--- src/rtl/sm4_masked_ltrans.sv ---
// sm4_masked_ltrans
//
// Masked SM4 linear transform stage, placed directly after the masked
// SubNibble (tau) stage. Each Boolean share of the S-box output goes
// through the linear transform on its own. Because L is linear, the
// masking survives without a remask. The matching share of the round
// word X0 is then XORed in to form the new masked state word.
//
// The rotation terms are accumulated serially, one term per clock. A
// KEY_MODE=0 instance takes 4 accumulate cycles and a KEY_MODE=1 instance
// takes 2. A DONE cycle then follows before the stage can accept again.
//
// Parameters:
//   KEY_MODE  0 : L(B)  = B ^ B<<<2 ^ B<<<10 ^ B<<<18 ^ B<<<24
//             1 : L'(B) = B ^ B<<<13 ^ B<<<23
//
// Ports:
//   clk     in   rising-edge clock
//   rst_n   in   asynchronous active-low reset
//   start   in   level request, sampled only while idle
//   x, m    in   32-bit masked / mask shares of the tau output
//   x0, m0  in   32-bit masked / mask shares of round word X0
//   finish  out  one-cycle completion pulse
//   x_out   out  L(x) ^ x0 (held until the next completion)
//   m_out   out  L(m) ^ m0 (held until the next completion)
//   busy    out  high while accumulating or in the DONE cycle
module sm4_masked_ltrans #(
    parameter int KEY_MODE = 0
) (
    input  logic        clk,
    input  logic        rst_n,
    input  logic        start,
    input  logic [31:0] x,
    input  logic [31:0] m,
    input  logic [31:0] x0,
    input  logic [31:0] m0,
    output logic        finish,
    output logic [31:0] x_out,
    output logic [31:0] m_out,
    output logic        busy
);

    localparam int NTERMS = (KEY_MODE == 0) ? 4 : 2;
    localparam logic [1:0] LAST_CNT = 2'(NTERMS - 1);

    typedef enum logic [1:0] {
        IDLE = 2'd0,
        ACC  = 2'd1,
        DONE = 2'd2
    } state_t;

    state_t      state_q, state_d;
    logic [1:0]  cnt_q, cnt_d;
    logic [31:0] xs_q, xs_d;     // latched masked share
    logic [31:0] ms_q, ms_d;     // latched mask share
    logic [31:0] x0_q, x0_d;
    logic [31:0] m0_q, m0_d;
    logic [31:0] acc_x_q, acc_x_d;
    logic [31:0] acc_m_q, acc_m_d;
    logic [31:0] x_out_q, x_out_d;
    logic [31:0] m_out_q, m_out_d;
    logic        finish_q, finish_d;

    logic [4:0]  amt;
    logic [31:0] term_x;
    logic [31:0] term_m;

    // A rotation by 0 makes the right shift amount 32, which yields zero,
    // so the result is still correct in that case.
    function automatic logic [31:0] rotl(input logic [31:0] v, input logic [4:0] r);
        return (v << r) | (v >> (6'd32 - {1'b0, r}));
    endfunction

    function automatic logic [4:0] rot_amt(input logic [1:0] idx);
        logic [4:0] a;
        a = 5'd0;
        if (KEY_MODE == 0) begin
            case (idx)
                2'd0:    a = 5'd2;
                2'd1:    a = 5'd10;
                2'd2:    a = 5'd18;
                default: a = 5'd24;
            endcase
        end else begin
            case (idx)
                2'd0:    a = 5'd13;
                default: a = 5'd23;
            endcase
        end
        return a;
    endfunction

    // The same rotation amount is applied to both shares. The shares
    // themselves are never mixed.
    assign amt    = rot_amt(cnt_q);
    assign term_x = rotl(xs_q, amt);
    assign term_m = rotl(ms_q, amt);

    always_comb begin
        state_d  = state_q;
        cnt_d    = cnt_q;
        xs_d     = xs_q;
        ms_d     = ms_q;
        x0_d     = x0_q;
        m0_d     = m0_q;
        acc_x_d  = acc_x_q;
        acc_m_d  = acc_m_q;
        x_out_d  = x_out_q;
        m_out_d  = m_out_q;
        finish_d = 1'b0;

        case (state_q)
            IDLE: begin
                if (start) begin
                    xs_d    = x;
                    ms_d    = m;
                    x0_d    = x0;
                    m0_d    = m0;
                    // The identity term seeds the accumulator.
                    acc_x_d = x;
                    acc_m_d = m;
                    cnt_d   = 2'd0;
                    state_d = ACC;
                end
            end
            ACC: begin
                acc_x_d = acc_x_q ^ term_x;
                acc_m_d = acc_m_q ^ term_m;
                cnt_d   = cnt_q + 2'd1;
                if (cnt_q == LAST_CNT) begin
                    // The last term is folded straight into the output
                    // register together with the round-word share.
                    x_out_d  = acc_x_q ^ term_x ^ x0_q;
                    m_out_d  = acc_m_q ^ term_m ^ m0_q;
                    finish_d = 1'b1;
                    cnt_d    = 2'd0;
                    state_d  = DONE;
                end
            end
            DONE: begin
                state_d = IDLE;
            end
            default: begin
                state_d = IDLE;
            end
        endcase
    end

    always_ff @(posedge clk or negedge rst_n) begin
        if (!rst_n) begin
            state_q  <= IDLE;
            cnt_q    <= 2'd0;
            xs_q     <= 32'd0;
            ms_q     <= 32'd0;
            x0_q     <= 32'd0;
            m0_q     <= 32'd0;
            acc_x_q  <= 32'd0;
            acc_m_q  <= 32'd0;
            x_out_q  <= 32'd0;
            m_out_q  <= 32'd0;
            finish_q <= 1'b0;
        end else begin
            state_q  <= state_d;
            cnt_q    <= cnt_d;
            xs_q     <= xs_d;
            ms_q     <= ms_d;
            x0_q     <= x0_d;
            m0_q     <= m0_d;
            acc_x_q  <= acc_x_d;
            acc_m_q  <= acc_m_d;
            x_out_q  <= x_out_d;
            m_out_q  <= m_out_d;
            finish_q <= finish_d;
        end
    end

    assign finish = finish_q;
    assign x_out  = x_out_q;
    assign m_out  = m_out_q;
    assign busy   = (state_q != IDLE);

endmodule

--- config.mk ---
export PLATFORM = asap7
export DESIGN_NAME = sm4_masked_ltrans
export DESIGN_NICKNAME = d
export VERILOG_FILES = /design/src/rtl/sm4_masked_ltrans.sv
export SDC_FILE = /design/constraint.sdc
export NUM_CORES = 1
export LEC_CHECK = 0
export BUFFER_PORTS_ARGS = -buffer_cell BUFx2_ASAP7_75t_R
export CAP_MARGIN = 20
export CORE_ASPECT_RATIO = 1.2
export CORE_MARGIN = 1
export CORE_UTILIZATION = 44
export CORNER = BC
export DETAILED_ROUTE_END_ITERATION = 12
export PLACE_DENSITY = 0.66
export SLEW_MARGIN = 20
export SYNTH_ARGS = -nofsm -noshare
export SYNTH_HDL_FRONTEND = slang
export SYNTH_SLANG_ARGS = --single-unit
export TNS_END_PERCENT = 20
--- constraint.sdc ---
# times in ps, capacitances in fF
create_clock -name clk -period 290 [get_ports clk]
set_clock_uncertainty 10 [all_clocks]
set_input_delay 58 -clock clk [delete_from_list [all_inputs] [get_ports clk]]
set_output_delay 58 -clock clk [all_outputs]
set_load 1 [all_outputs]
==> results.py, run 1 <==
metrics = {
    "hold_path": {
        "hold_path_depth": 2,
        "min_path_type": "primary input to register",
    },
    "critical_path": {
        "worstPathMaxFanout": 37,
        "crit_path_top_delay_cell": "DFFASRHQNx1",
        "crit_required_ps": 328,
        "path_buf_inv": 2,
        "crit_path_end_kind": "register",
        "path_cells": "AND2x4 -> NAND2x2 -> INVx2 -> BUFx24 -> NOR2x1 -> AO21x1",
        "critPathLaunchType": "register",
        "critical-path-max-stage-delay_ps": 64,
        "cp.depth": 6,
        "worstRegToRegCells": 6,
        "cp_top_family": "simple AND/OR/NAND/NOR gates",
        "path_class": "register to register",
        "cp.arrival_ps": 301,
    },
    "floorplan": {
        "dieHeight_um": 26.84,
        "start_util": 0.4465,
        "die_w_um": 22.70,
        "fp-row-count": 91,
        "core_region_area_sq_um": 506.8,
        "ios": 197,
        "dieArea_sq_um": 609.4,
    },
    "synthesis": {
        "syn_area_sq_um": 226.3,
        "ys_top_cells_by_area": "DFFASRHQNx1, AO21x1, NOR2x1",
        "ys_types": 37,
        "synthCells": 1525,
        "synth_top_area_share": 0.4372,
        "synth_top_area_cell": "DFFASRHQNx1",
        "ys.flop_type": "DFFASRHQNx1",
        "ys_ff_latch": 261,
        "synth-seq-area-share": 0.4372,
        "ys_top_cells_by_count": "DFFASRHQNx1, AO21x1, INVx1",
        "synth_area_per_cell_sq_um": 0.1484,
        "synth_most_common_cell": "DFFASRHQNx1",
        "yosysWarnings": 1,
        "synthArstFlopShare": 1.000,
    },
    "detailed_routing": {
        "num_vias": 16105,
        "antenna_left": 0,
        "drt_first_pass_iters": 6,
        "route.detailed.drc": 0,
        "via_per_inst": 7.139,
        "wire_per_inst_um": 2.416,
        "drtIter0Drc": 471,
        "routed_wl_um": 5450,
    },
    "place": {
        "place_congestion": 0.5625,
        "hpwl_um": 3981,
        "io_buffers": 196,
    },
    "timing": {
        "fin_tns_setup_ps": 0,
        "slew-limit-headroom": 0.5685,
        "period_needed_ps": 263.3,
        "setup_viol": 0,
        "hold_viol": 0,
        "tightest_slew_ps": 138.1,
        "fin_crit_sh": 0.9080,
        "slew_viol_final": 0,
        "max_freq_mhz": 3798,
        "rsz0062_at_grt": "false",
    },
    "pwr": {
        "fin_total_pwr_mw": 10.85,
        "leakage_nw": 137.6,
        "peakVddDrop_mv": 12.78,
        "power_density_nw_per_um2": 40190,
    },
    "global_routing": {
        "grt_util_all_layers": 0.1067,
        "overflow": 0,
        "grt_first_pass_wirelength_um": 8314,
        "grt_pass1_vias": 15164,
        "grt_max_degree": 66,
    },
    "clock_tree": {
        "clock-sinks": 261,
        "cts_tree": "done",
        "clk_pin_slew_ps": 14,
        "clk_path_buf_depth": 3,
        "cts_inserted_buffers": 16,
        "clk_latency_ps": 67,
        "postCtsResizedCells": 0,
        "cts-root-buf": "BUFx8",
        "h-tree-depth": 1,
    },
    "finish": {
        "drive_gt1_frac": 0.3949,
        "num_antenna_cells": 0,
        "syn_to_final_growth_pct": 19.26,
        "fin_nets": 2195,
        "fillers": 2601,
    },
    "flow_run": {
        "max_cap_violations": 0,
    },
    "status": {
        "status": "finished, final reports clean",
    },
}
[registers in the layout, summed over array words and instances, names as in the netlist, 32 cells and up]
name / count
acc_m_q: 32
acc_x_q: 32
ms_q: 32
m_out: 32
x_out: 32
x0_q: 32
m0_q: 32
xs_q: 32
[layout by cell type (no fill, tap or decap), drive strengths merged]
master     Yosys  final
NAND3         11     11
DFFASRHQN    261    261
XOR2          51     51
NOR3          28     28
AOI21         15     15
OA31           3      3
OA21          73     73
NAND2         42     42
AO21         260    260
XNOR2        101    101
AND2          63     63
AOI211         4      4
AO22           1      1
OAI21         13     13
OR3           11     11
BUF          103    390
AO32           2      2
OA211         75     75
AO222         13     13
OR2           59     59
NOR2         143    143
TIEHI          1    261
INV          148    150
AOI221         3      3
AND3           4      4
AO221         37     37
[power breakdown]
part	leakage (nW)	switching, mW	total, mW	internal [mW]
Sequential	30.4	0.655	3.03	2.37
Clock	6.46	0.505	1.12	0.613
Combinational	101	2.87	6.70	3.83
Total	138	4.03	10.8	6.82
[logic make-up after synthesis]
| kind of cell | after synthesis | share of synthesized area |
|---|---|---|
| AND/OR/NAND/NOR | 361 | 0.1534 |
| AO/OA/AOI/OAI | 499 | 0.2321 |
| flip-flops | 261 | 0.4372 |
| other | 1 | 0.0001933 |
| buffers and inverters | 251 | 0.06694 |
| XOR/XNOR | 152 | 0.1102 |
[final timing paths]
check                                  startpoint                 endpoint  slack (ps)
max in group asynchronous                   rst_n     x_out[0]$_DFFE_PN0P_         175
min reg2reg                  ms_q[16]$_DFFE_PN0P_     ms_q[16]$_DFFE_PN0P_          31
min                                         m[10]  acc_m_q[10]$_DFFE_PN0P_           5
min in group asynchronous                   rst_n      m0_q[5]$_DFFE_PN0P_           7
max reg2reg                state_q[1]$_DFFE_PN0P_    x_out[12]$_DFFE_PN0P_          27
max                        state_q[1]$_DFFE_PN0P_    x_out[12]$_DFFE_PN0P_          27
[area by class of cell]
class / instances / area (sq um) / share of cell area
multi-input cells: 1012 / 112.3 / 0.4162
flip-flops and latches: 261 / 98.94 / 0.3666
repair buffers: 364 / 28.69 / 0.1063
tie cells: 261 / 11.42 / 0.04230
inverters: 148 / 6.532 / 0.02420
clock buffers: 26 / 6.357 / 0.02355
well taps: 182 / 5.307 / 0.01966
clock inverters: 2 / 0.3062 / 0.001134
[stage by stage]
step	cells	hold slack, ps	util	cell area (sq um)	setup slack (ps)
after global placement	2105	30.23	0.5017	254.3	41.87
after floorplan	1785	28.47	-	237.7	84.47
after global routing	2256	0.4150	0.5325	269.9	19.06
after CTS	2253	0.1345	0.5321	269.7	34.47
after detailed placement	2105	30.72	0.5017	254.3	40.45
final	2256	5.443	0.5325	269.9	26.67
[timing repair]
item,CTS,global route
hold buffers,120,3
hold endpoints to repair,148,3
setup endpoints to repair,0,0
setup buffers,0,0
[per-layer routing]
metal  GRT usage  routed length, um  share of wire  vias up
M4       0.01653                439          0.081      136
M7             0                  0              0        -
M6             0                  0              0        0
M3        0.2432               2972           0.55      898
M5       0.02343                178          0.033        0
M1             -                  -              -     5844
M2        0.2314               1859           0.34     9227
Power figures use the tool's default switching activity.
==> run 2: changes to the inputs <==
PLACE_DENSITY = 0.71   (was 0.66)
==> results.py, run 2 (same netlist as run 1, synthesis figures left out) <==
metrics = {
    "finish": {
        "final_common_cell": "BUFx2",
        "drive_gt1_frac": 0.3914,
        "multi_input_area_sq_um": 112.3,
        "fin_area_sq_um": 269.9,
        "fin_nets": 2184,
        "fillers": 2569,
        "seq_area_sq_um": 98.94,
        "syn_to_final_growth_pct": 19.28,
        "final_cell_mix": "BUFx2, DFFASRHQNx1, TIEHIx1",
        "num_antenna_cells": 0,
    },
    "critical_path": {
        "critPathLaunchType": "register",
        "path_class": "register to register",
        "cp.arrival_ps": 314,
        "worstPathMaxFanout": 47,
        "cp_top_family": "buffers and inverters",
        "crit_path_top_delay_cell": "DFFASRHQNx1",
        "path_buf_inv": 3,
        "crit_path_end_kind": "register",
        "path_cells": "INVx1 -> AND2x4 -> NAND2x2 -> INVx2 -> BUFx24 -> NOR2x1 -> AOI21x1",
        "critical-path-max-stage-delay_ps": 50,
        "crit_required_ps": 328,
    },
    "place": {
        "io_buffers": 196,
        "hpwl_um": 3902,
        "place_congestion": 0.5583,
        "placed_area_sq_um": 254.6,
    },
    "timing": {
        "max_freq_mhz": 3627,
        "rsz0062_at_grt": "false",
        "fin_crit_sh": 0.9508,
        "holdWs_ps": -1.081,
        "period_needed_ps": 275.7,
        "slew_viol_final": 0,
        "tightest_slew_ps": 197.3,
        "setup_viol": 0,
        "fin_tns_setup_ps": 0,
        "slew-limit-headroom": 0.3834,
        "hold_viol": 2,
    },
    "clock_tree": {
        "cts_inserted_buffers": 16,
        "clk_latency_ps": 67,
        "postCtsSetupBuffers": 0,
        "cts_tree": "done",
        "cts-root-buf": "BUFx8",
        "clock-sinks": 261,
        "clk_pin_slew_ps": 18,
        "clk_path_buf_depth": 3,
        "h-tree-depth": 1,
    },
    "detailed_routing": {
        "route.m4.wl_um": 526,
        "routed_wl_um": 5399,
        "drtIter0Drc": 523,
        "via_per_inst": 7.109,
        "route.detailed.drc": 0,
        "drt_first_pass_iters": 4,
        "wire_per_inst_um": 2.406,
        "num_vias": 15953,
        "antenna_left": 0,
        "m2_length_um": 1760,
        "m3_length_um": 2919,
        "maxUsedRoutingLayer": "M5",
    },
    "floorplan": {
        "core_region_area_sq_um": 506.8,
        "fp-row-count": 91,
        "ios": 197,
        "dieHeight_um": 26.84,
        "start_util": 0.4465,
        "die_w_um": 22.70,
        "dieArea_sq_um": 609.4,
    },
    "hold_path": {
        "min_path_type": "primary input to asynchronous set/reset pin",
    },
    "pwr": {
        "leakage_nw": 137.8,
        "power_density_nw_per_um2": 40140,
        "fin_total_pwr_mw": 10.84,
        "peakVddDrop_mv": 10.79,
    },
    "flow_run": {
        "max_cap_violations": 0,
    },
    "global_routing": {
        "grt_pass1_vias": 14748,
        "grt_max_degree": 55,
        "grt_util_all_layers": 0.1047,
        "overflow": 0,
        "grt_first_pass_wirelength_um": 8155,
    },
    "status": {
        "violations": "hold timing",
        "status": "finished with violations",
    },
}
## run 2: changes by cell type in the layout (fill, tap and decap cells not counted)
cell	delta
INVx3	+2
BUFx8	+1
BUFx2	-8
BUFx12	-1
INVx4	-1
CKINVDCx5p33	+1
BUFx24	+3
BUFx6f	-4
BUFx3	-5
## run 2: report_power, final
group	internal [mW]	total, mW	switching (mW)
sequential	2.37	3.02	0.651
clock	0.597	1.11	0.513
combinational	3.85	6.70	2.85
## run 2: routing by layer
| metal | global-route usage | vias to the layer above |
|---|---|---|
| M1 | - | 5825 |
| M2 | 0.2219 | 8997 |
| M3 | 0.2385 | 986 |
| M4 | 0.01948 | 145 |
| M5 | 0.02538 | 0 |
| M6 | 0 | 0 |
| M7 | 0 | - |
## run 2: final timing paths
path / end / slack (ps) / startpoint / cells past startpoint
max: x_out[8]$_DFFE_PN0P_ / 14 / state_q[0]$_DFFE_PN0P_ / 7
min: m0_q[7]$_DFFE_PN0P_ / -1 / rst_n / 2
max reg2reg: x_out[8]$_DFFE_PN0P_ / 14 / state_q[0]$_DFFE_PN0P_ / 7
max in group asynchronous: x0_q[9]$_DFFE_PN0P_ / 173 / rst_n / 3
min reg2reg: ms_q[15]$_DFFE_PN0P_ / 31 / ms_q[15]$_DFFE_PN0P_ / 1
min in group clk: acc_m_q[14]$_DFFE_PN0P_ / 2 / m[14] / 2
## run 2: layout make-up
cell class              count  area share
multi-input cells        1012      0.4162
flip-flops and latches    261      0.3666
repair buffers            353      0.1060
tie cells                 261     0.04229
inverters                 148     0.02420
clock buffers              23     0.02252
well taps                 182     0.01966
clock inverters             4    0.002539
## run 2: timing repair
item	in CTS	in global routing
hold buffers	118	0
hold endpoints to repair	156	0
gates resized for setup	0	0
## run 2: worst register-to-register path, stage delays in order, from the launching register on
cell and delay (ps):
DFFASRHQNx1 50, INVx1 26, AND2x4 30, NAND2x2 11, INVx2 27, BUFx24 34
NOR2x1 57, AOI21x1 12
## run 2: through the flow
stage / utilization / setup slack (ps) / hold slack [ps] / instances
after floorplan: - / 84.47 / 28.47 / 1785
after global placement: 0.5022 / 46.62 / 30.00 / 2099
after detailed placement: 0.5022 / 42.65 / 30.11 / 2099
after CTS: 0.5326 / 35.01 / 0.7672 / 2244
after global routing: 0.5326 / 18.91 / 0.05037 / 2244
final: 0.5326 / 14.27 / -1.081 / 2244
==> run 3: changes to the inputs <==
CORE_MARGIN = 0.5   (was 1)
==> results.py, run 3 (same netlist as run 1, synthesis figures left out) <==
metrics = {
    "global_routing": {
        "grt_util_all_layers": 0.1134,
        "grt_max_degree": 60,
        "grt_first_pass_wirelength_um": 8185,
        "overflow": 0,
        "grt_pass1_vias": 15117,
    },
    "critical_path": {
        "crit_path_end_kind": "register",
        "worstPathMaxFanout": 36,
        "cp.arrival_ps": 302,
        "crit_required_ps": 331,
        "critPathLaunchType": "register",
        "path_class": "register to register",
    },
    "timing": {
        "rsz0062_at_grt": "false",
        "slew-limit-headroom": 0.4833,
        "fin_tns_setup_ps": 0,
        "slew_viol_final": 0,
        "hold_viol": 0,
        "period_needed_ps": 260.9,
        "setup_viol": 0,
        "tightest_slew_ps": 165.3,
        "max_freq_mhz": 3832,
        "fin_crit_sh": 0.8998,
    },
    "floorplan": {
        "dieHeight_um": 25.84,
        "start_util": 0.4465,
        "die_w_um": 21.70,
        "dieArea_sq_um": 560.8,
        "ios": 197,
        "core_region_area_sq_um": 506.8,
        "fp-row-count": 91,
    },
    "clock_tree": {
        "clock-sinks": 261,
        "cts_inserted_buffers": 16,
        "postCtsSetupBuffers": 0,
        "clk_latency_ps": 68,
        "postCtsResizedCells": 0,
        "ctsHoldBuffers": 120,
        "cts_tree": "done",
        "h-tree-depth": 1,
        "clk_path_buf_depth": 3,
        "cts-root-buf": "BUFx8",
        "clk_pin_slew_ps": 15,
    },
    "hold_path": {
        "min_path_type": "primary input to register",
    },
    "place": {
        "placed_area_sq_um": 254.1,
        "hpwl_um": 3907,
        "place_congestion": 0.5450,
        "io_buffers": 196,
    },
    "detailed_routing": {
        "m2_length_um": 1783,
        "wire_per_inst_um": 2.364,
        "routed_wl_um": 5327,
        "drtIter0Drc": 479,
        "num_vias": 16056,
        "route.m4.wl_um": 460,
        "m3_length_um": 2939,
        "via_per_inst": 7.126,
        "route.detailed.drc": 0,
        "drt_first_pass_iters": 5,
        "antenna_left": 0,
    },
    "pwr": {
        "power_density_nw_per_um2": 39910,
        "leakage_nw": 136.4,
        "peakVddDrop_mv": 12.92,
    },
    "finish": {
        "num_antenna_cells": 0,
        "final_cell_mix": "BUFx2, DFFASRHQNx1, TIEHIx1",
        "fin_area_sq_um": 268.9,
        "final_common_cell": "BUFx2",
        "fin_nets": 2193,
        "drive_gt1_frac": 0.3940,
        "syn_to_final_growth_pct": 18.85,
    },
    "flow_run": {
        "max_cap_violations": 0,
    },
    "status": {
        "status": "finished, final reports clean",
    },
}
-- run 3: cell count changes in the layout (fill, tap and decap cells not counted), sizes merged --
cell,previous run,this run
BUF,376,383
INV,151,153
-- run 3: worst paths after layout --
check                                        endpoint  cells past startpoint              startpoint  slack, ps
worst max-delay path            m_out[15]$_DFFE_PN0P_                      7  state_q[0]$_DFFE_PN0P_         29
worst min-delay path              x0_q[2]$_DFFE_PN0P_                      3                   x0[2]          4
worst max register to register  m_out[15]$_DFFE_PN0P_                      7  state_q[0]$_DFFE_PN0P_         29
worst min register to register   ms_q[16]$_DFFE_PN0P_                      1    ms_q[16]$_DFFE_PN0P_         31
max in group asynchronous         xs_q[0]$_DFFE_PN0P_                      3                   rst_n        170
min in group asynchronous        m_out[5]$_DFFE_PN0P_                      2                   rst_n          5
-- run 3: layout make-up --
class                   count  area [sq um]
inverters                 148         6.532
clock inverters             6        0.7727
flip-flops and latches    261         98.94
multi-input cells        1012         112.3
well taps                 182         5.307
tie cells                 261         11.42
repair buffers            362         28.37
fillers                  2623         237.9
clock buffers              21         5.263
-- run 3: per-layer routing --
layer | track usage | part of all wire | vias up
M3 | 0.2620 | 0.55 | 1010
M4 | 0.01898 | 0.086 | 140
M7 | 0 | 0 | -
M5 | 0.02158 | 0.027 | 2
M2 | 0.2447 | 0.33 | 9070
M1 | - | - | 5834
M6 | 0 | 0 | 0
-- run 3: per-stage QoR --
step | utilization | hold WS, ps | std cells | setup WS (ps) | power, mW
after global placement | 0.5013 | 30.40 | 2105 | 38.96 | 9.608
after global routing | 0.5306 | 0.1564 | 2253 | 21.64 | 11.07
final | 0.5306 | 4.047 | 2253 | 29.06 | 10.73
after detailed placement | 0.5013 | 30.87 | 2105 | 34.52 | 9.686
after CTS | 0.5305 | 0.2428 | 2252 | 32.27 | 10.76
after floorplan | - | 28.47 | 1785 | 84.47 | 8.875
-- run 3: power breakdown --
part	leakage (nW)	internal, mW	switching [mW]
clock network	5.61	0.517	0.507
registers	30.4	2.37	0.654
logic	100	3.82	2.86
-- run 3: worst max-delay path, stage by stage, from the launching register on --
cell and delay, ps:
DFFASRHQNx1 48, INVx1 25, AND2x4 36, NAND2x2 10
INVx2 24, BUFx6f 26, OR2x2 25, OA21x2 16
